<file path="src/rtl/gray_pkg.sv">
// Shared definitions for the Gray step scheduler: FSM encoding, Gray sequence and stepping.
package gray_pkg;

  localparam int unsigned GRAY_W = 3;

  typedef enum logic [1:0] {
    ST_IDLE = 2'd0,
    ST_RUN  = 2'd1,
    ST_DONE = 2'd2
  } state_t;

  localparam logic [GRAY_W-1:0] GRAY_0 = 3'b000;
  localparam logic [GRAY_W-1:0] GRAY_1 = 3'b001;
  localparam logic [GRAY_W-1:0] GRAY_2 = 3'b011;
  localparam logic [GRAY_W-1:0] GRAY_3 = 3'b010;
  localparam logic [GRAY_W-1:0] GRAY_4 = 3'b110;
  localparam logic [GRAY_W-1:0] GRAY_5 = 3'b111;
  localparam logic [GRAY_W-1:0] GRAY_6 = 3'b101;
  localparam logic [GRAY_W-1:0] GRAY_7 = 3'b100;

  function automatic logic [GRAY_W-1:0] gray_next(input logic [GRAY_W-1:0] g);
    logic [GRAY_W-1:0] n;
    case (g)
      GRAY_0:  n = GRAY_1;
      GRAY_1:  n = GRAY_2;
      GRAY_2:  n = GRAY_3;
      GRAY_3:  n = GRAY_4;
      GRAY_4:  n = GRAY_5;
      GRAY_5:  n = GRAY_6;
      GRAY_6:  n = GRAY_7;
      default: n = GRAY_0;
    endcase
    return n;
  endfunction

endpackage

</file>
<file path="src/rtl/gray_step_core.sv">
// 3-bit Gray step counter with sticky wrap flag.
// Optional saturating wrap counter under GRAY_SCHED_WRAP_CNT_EN.
module gray_step_core
  import gray_pkg::*;
(
  input  logic              Clk,
  input  logic              Reset,
  input  logic              En,
  output logic [GRAY_W-1:0] Output,
  output logic              Overflow
`ifdef GRAY_SCHED_WRAP_CNT_EN
  ,
  output logic [7:0]        WrapCnt
`endif
);

  logic wrap_c;

  // A wrap is the enabled step out of the last code of the sequence.
  assign wrap_c = En && (Output == GRAY_7);

  always_ff @(posedge Clk) begin
    if (Reset) begin
      Output   <= GRAY_0;
      Overflow <= 1'b0;
    end else if (En) begin
      Output <= gray_next(Output);
      if (wrap_c) Overflow <= 1'b1;
    end
  end

`ifdef GRAY_SCHED_WRAP_CNT_EN
  always_ff @(posedge Clk) begin
    if (Reset) begin
      WrapCnt <= 8'd0;
    end else if (wrap_c && (WrapCnt != 8'hFF)) begin
      WrapCnt <= WrapCnt + 8'd1;
    end
  end
`endif

endmodule

</file>
<file path="src/rtl/gray_sched.sv">
// Round-robin scheduler granting bursts of Gray counter steps to NREQ requesters.
// Optional WrapCnt output under GRAY_SCHED_WRAP_CNT_EN.
module gray_sched
  import gray_pkg::*;
#(
  parameter int unsigned NREQ   = 2,
  parameter int unsigned STEP_W = 4
) (
  input  logic                   Clk,
  input  logic                   Reset,
  input  logic [NREQ-1:0]        Req,
  input  logic [NREQ*STEP_W-1:0] Steps,
  output logic [NREQ-1:0]        Grant,
  output logic [NREQ-1:0]        Done,
  output logic                   Busy,
  output logic [GRAY_W-1:0]      Output,
  output logic                   Overflow
`ifdef GRAY_SCHED_WRAP_CNT_EN
  ,
  output logic [7:0]             WrapCnt
`endif
);

  localparam int unsigned IDX_W = (NREQ > 1) ? $clog2(NREQ) : 1;

  state_t              state_q, state_d;
  logic [IDX_W-1:0]    owner_q, owner_d;
  logic [IDX_W-1:0]    last_q, last_d;
  logic [STEP_W-1:0]   remain_q, remain_d;
  logic [IDX_W-1:0]    cand;
  logic                found;
  logic [NREQ-1:0]     grant_d, done_d;
  logic                busy_d;
  logic                en_c;

  // State, burst bookkeeping and registered outputs.
  always_ff @(posedge Clk) begin
    if (Reset) begin
      state_q  <= ST_IDLE;
      owner_q  <= '0;
      last_q   <= IDX_W'(NREQ - 1);
      remain_q <= '0;
      Grant    <= '0;
      Done     <= '0;
      Busy     <= 1'b0;
    end else begin
      state_q  <= state_d;
      owner_q  <= owner_d;
      last_q   <= last_d;
      remain_q <= remain_d;
      Grant    <= grant_d;
      Done     <= done_d;
      Busy     <= busy_d;
    end
  end

  // Next state: round-robin pick in IDLE, step countdown in RUN.
  always_comb begin
    state_d  = state_q;
    owner_d  = owner_q;
    last_d   = last_q;
    remain_d = remain_q;
    cand     = '0;
    found    = 1'b0;
    case (state_q)
      ST_IDLE: begin
        if (|Req) begin
          for (int unsigned k = 1; k <= NREQ; k++) begin
            cand = IDX_W'((32'(last_q) + k) % NREQ);
            if (!found && Req[cand]) begin
              found   = 1'b1;
              owner_d = cand;
            end
          end
          remain_d = Steps[owner_d*STEP_W +: STEP_W];
          state_d  = (remain_d == '0) ? ST_DONE : ST_RUN;
        end
      end
      ST_RUN: begin
        remain_d = remain_q - STEP_W'(1);
        if (remain_q <= STEP_W'(1)) state_d = ST_DONE;
      end
      ST_DONE: begin
        last_d  = owner_q;
        state_d = ST_IDLE;
      end
      default: state_d = ST_IDLE;
    endcase
  end

  // Outputs are decoded from the next state so they land registered with it.
  always_comb begin
    grant_d = '0;
    done_d  = '0;
    busy_d  = 1'b0;
    en_c    = (state_q == ST_RUN);
    if (state_d != ST_IDLE) begin
      grant_d = NREQ'(1) << owner_d;
      busy_d  = 1'b1;
    end
    if (state_d == ST_DONE) done_d = NREQ'(1) << owner_d;
  end

  gray_step_core u_core (
    .Clk      (Clk),
    .Reset    (Reset),
    .En       (en_c),
    .Output   (Output),
    .Overflow (Overflow)
`ifdef GRAY_SCHED_WRAP_CNT_EN
    ,
    .WrapCnt  (WrapCnt)
`endif
  );

endmodule

</file>
<file path="config.mk">
export PLATFORM = asap7
export DESIGN_NAME = gray_sched
export DESIGN_NICKNAME = d
export VERILOG_FILES = /design/src/rtl/gray_pkg.sv /design/src/rtl/gray_step_core.sv /design/src/rtl/gray_sched.sv
export SDC_FILE = /design/constraint.sdc
export NUM_CORES = 1
export LEC_CHECK = 0
export BUFFER_PORTS_ARGS = -buffer_cell BUFx2_ASAP7_75t_R
export CORE_ASPECT_RATIO = 1.1
export CORE_MARGIN = 1
export CORE_UTILIZATION = 49
export CORNER = WC
export CTS_CLUSTER_DIAMETER = 50
export CTS_CLUSTER_SIZE = 14
export DETAILED_ROUTE_END_ITERATION = 10
export PLACE_DENSITY = 0.75
export SLEW_MARGIN = 25
export SYNTH_ARGS = -nofsm -noshare
export SYNTH_HDL_FRONTEND = slang
export SYNTH_SLANG_ARGS = --single-unit
</file>
<file path="constraint.sdc">
# times in ps, capacitances in fF
create_clock -name Clk -period 350 [get_ports Clk]
set_input_delay 35 -clock Clk [delete_from_list [all_inputs] [get_ports Clk]]
set_output_delay 35 -clock Clk [all_outputs]
set_load 1 [all_outputs]
</file>
==> impl_metrics.csv <==
group,metric,value,unit
status,outcome,"finished, violations left",
status,violations,"negative setup slack",
clock_network,clock-sinks,17,
detailed_routing,drt.antenna.violating_nets,0,
synth,syn_area,13.3,um2
clock_network,cts_tree,"built",
global_route,track_usage,0.0604,
sta,hold_viol,0,
sta,hold_ws,16.7,ps
sta,rsz0062_at_grt,"true",
synth,avgSynthCellArea,0.122,um2
global_route,grt_pass1_wl,412,um
sta,skew,6.50,ps
place,place_congestion,0.510,
sta,tightest_slew,72.9,ps
critical_path,setup.worst_path.start_class,"flip-flop",
sta,relSlewSlack,0.772,
cells_and_area,drive_gt1_frac,0.451,
detailed_routing,drt-vias-per-instance,5.62,
place,place_inst,171,
cells_and_area,n_fill_cell,135,
synth,ys_warn_count,1,
job,max_cap_viol_count,0,
clock_network,root_buffer,"BUFx2",
clock_network,cts_made_buffers,3,
place,place_ws,-35.4,ps
synth,ys_types,26,
floorplanning,core,25.2,um2
worst_hold_path,min_path_type,"in2reg",
synth,syn_inst,109,
floorplanning,die_y,7.47,um
cells_and_area,seqCellArea,4.96,um2
power,leakagePower,0.206,uW
synth,synth_fp_nets,121,
detailed_routing,dr.first_iter.drc_count,15,
sta,fin_ws,-23.8,ps
synth,yosysSeqAreaShare,0.372,
critical_path,endpoint_kind,"flip-flop",
floorplanning,rows,19,
cells_and_area,nNetsFinal,155,
power,peakVddDrop,0.00673,V
floorplanning,start_util,0.529,
detailed_routing,wl_per_cell,1.33,um
clock_network,cts.reportedPaths.clkPinSlew,52,ps
critical_path,critPathMaxFanout,5,
clock_network,cts_buffer_depth,2,
critical_path,worstSetupPathType,"reg2reg",
clock_network,insertion_delay,68,ps
sta,setup_violations,4,
sta,slew_violations,0,
floorplanning,die_area,52.1,um2
critical_path,cp_data_required_time,424,ps
cells_and_area,instances_no_fill,180,
detailed_routing,dr.pass1.iters,2,
cells_and_area,diodes,0,
sta,min_period_over_period,1.07,
place,dp_hpwl,196,um
cells_and_area,area_growth,29.5,%
sta,max_freq,2680,MHz
floorplanning,die_w,6.98,um
place,port_buffers,20,
sta,fin_crit,374,ps
global_route,grt_pass1_vias,1002,
detailed_routing,num_vias,1012,
cells_and_area,multi_input_area,7.32,um2
floorplanning,io_pins,21,
global_route,gr-total-overflow,0,
power,power.density,11400,mW/mm2
global_route,grt_max_degree,12,
detailed_routing,drc,0,
detailed_routing,drt_wl_total,240,um
critical_path,critical_path_arrival,447,ps
synth,synth_seq_cells,17,
clock_network,htreeDepth,1,
[worst paths after layout]
check                  startpoint              end  slack, ps  depth (start not counted)
hold reg to reg   u_core.Overflow  u_core.Overflow        101                          2
hold / removal              Reset      remain_q[2]         17                          3
setup / recovery           last_q       state_q[0]        -24                          5
setup reg to reg           last_q       state_q[0]        -24                          5
[cell families (layout without fill, tap and decap cells)]
logic type             count (synthesis)  after routing  synth area share
buffers and inverters                 20             53            0.0842
AO/OA/AOI/OAI                         25             25             0.219
AND/OR/NAND/NOR                       47             47             0.326
flip-flops                            17             17             0.372
[worst max-delay path: stages, from the launching register on]
cell and delay, ps:
DFFHQNx1 100, AND2x4 43, OR3x1 44, OA211x2 55, OR4x2 84, AO32x1 51
[power breakdown]
| part | switching (uW) | total, uW | internal (uW) |
|---|---|---|---|
| Combinational | 38.1 | 78.6 | 40.3 |
| Sequential | 9.08 | 73.0 | 63.9 |
| Clock | 15.5 | 44.8 | 29.3 |
| Total | 62.7 | 196 | 133 |
[through the flow]
stage               total power (uW)  utilization  setup TNS (ps)  area (um2)
global route                     203        0.685            -110        17.3
finish                           196        0.685           -76.7        17.3
detailed placement               151        0.639            -115        16.1
global placement                 150        0.639           -96.9        16.1
CTS                              195        0.669            -121        16.9
floorplan                        136            -           -87.7        13.3
[layout by cell type (no fill, tap or decap)]
master	netlist	routed
OA21x2	5	5
OR4x2	1	1
AOI211x1	2	2
AND4x1	2	2
INVx1	14	13
NOR2x1	5	4
OR3x1	12	12
AND3x1	4	4
AND2x4	1	1
AO21x1	3	3
AO221x1	1	1
OAI21x1	4	4
NAND2x1	9	9
AO32x1	3	3
BUFx24	0	1
AO22x1	1	1
NOR2x2	0	1
BUFx2	3	36
NAND3x1	1	1
OA211x2	5	5
DFFHQNx1	17	17
OR4x1	1	1
INVx2	1	2
BUFx6f	1	1
AND2x2	10	10
OR2x4	1	1
AOI21x1	1	1
[cell type report]
cell class | instances | area share
flip-flops and latches | 17 | 0.287
clock buffers | 4 | 0.0380
inverters | 15 | 0.0397
repair buffers | 34 | 0.148
well taps | 38 | 0.0641
multi-input cells | 72 | 0.424
[metal layers]
| layer | global-route usage | vias to the layer above | wire (um) |
|---|---|---|---|
| M7 | 0 | - | 0 |
| M6 | 0 | 0 | 0 |
| M5 | 0.0247 | 0 | 8 |
| M4 | 0.0206 | 10 | 15 |
| M3 | 0.131 | 44 | 126 |
| M2 | 0.116 | 520 | 89 |
| M1 | - | 438 | - |
[synth_stat cells (all sizes together)]
master | n | area [um2]
AND2 | 11 | 1.02
OR2 | 1 | 0.117
AND4 | 2 | 0.204
OA211 | 5 | 0.583
OA21 | 5 | 0.510
AO22 | 1 | 0.131
NAND3 | 1 | 0.160
OAI21 | 4 | 0.467
DFFHQN | 17 | 4.96
AND3 | 4 | 0.350
AO21 | 3 | 0.262
INV | 15 | 0.671
NAND2 | 9 | 0.787
AOI211 | 2 | 0.350
NOR2 | 5 | 0.437
OR3 | 12 | 1.05
AO221 | 1 | 0.146
BUF | 5 | 0.452
OR4 | 2 | 0.219
AOI21 | 1 | 0.117
AO32 | 3 | 0.350
[state kept, by name, indices dropped and copies added, names as in the netlist]
register	cells
Grant	2
u_core.Output	3
last_q	1
Busy	1
state_q	2
u_core.Overflow	1
remain_q	4
Done	2
owner_q	1
[repair_timing]
| item | 4_1_cts | 5_1_grt |
|---|---|---|
| hold buffers | 1 | 0 |
| pin swaps | 6 | 2 |
| setup endpoints to repair | 4 | 4 |
| resized for setup | 1 | 1 |
| setup buffers | 0 | 4 |
| hold endpoints to repair | 2 | 0 |
No activity file was read; power rests on OpenSTA's default activity.
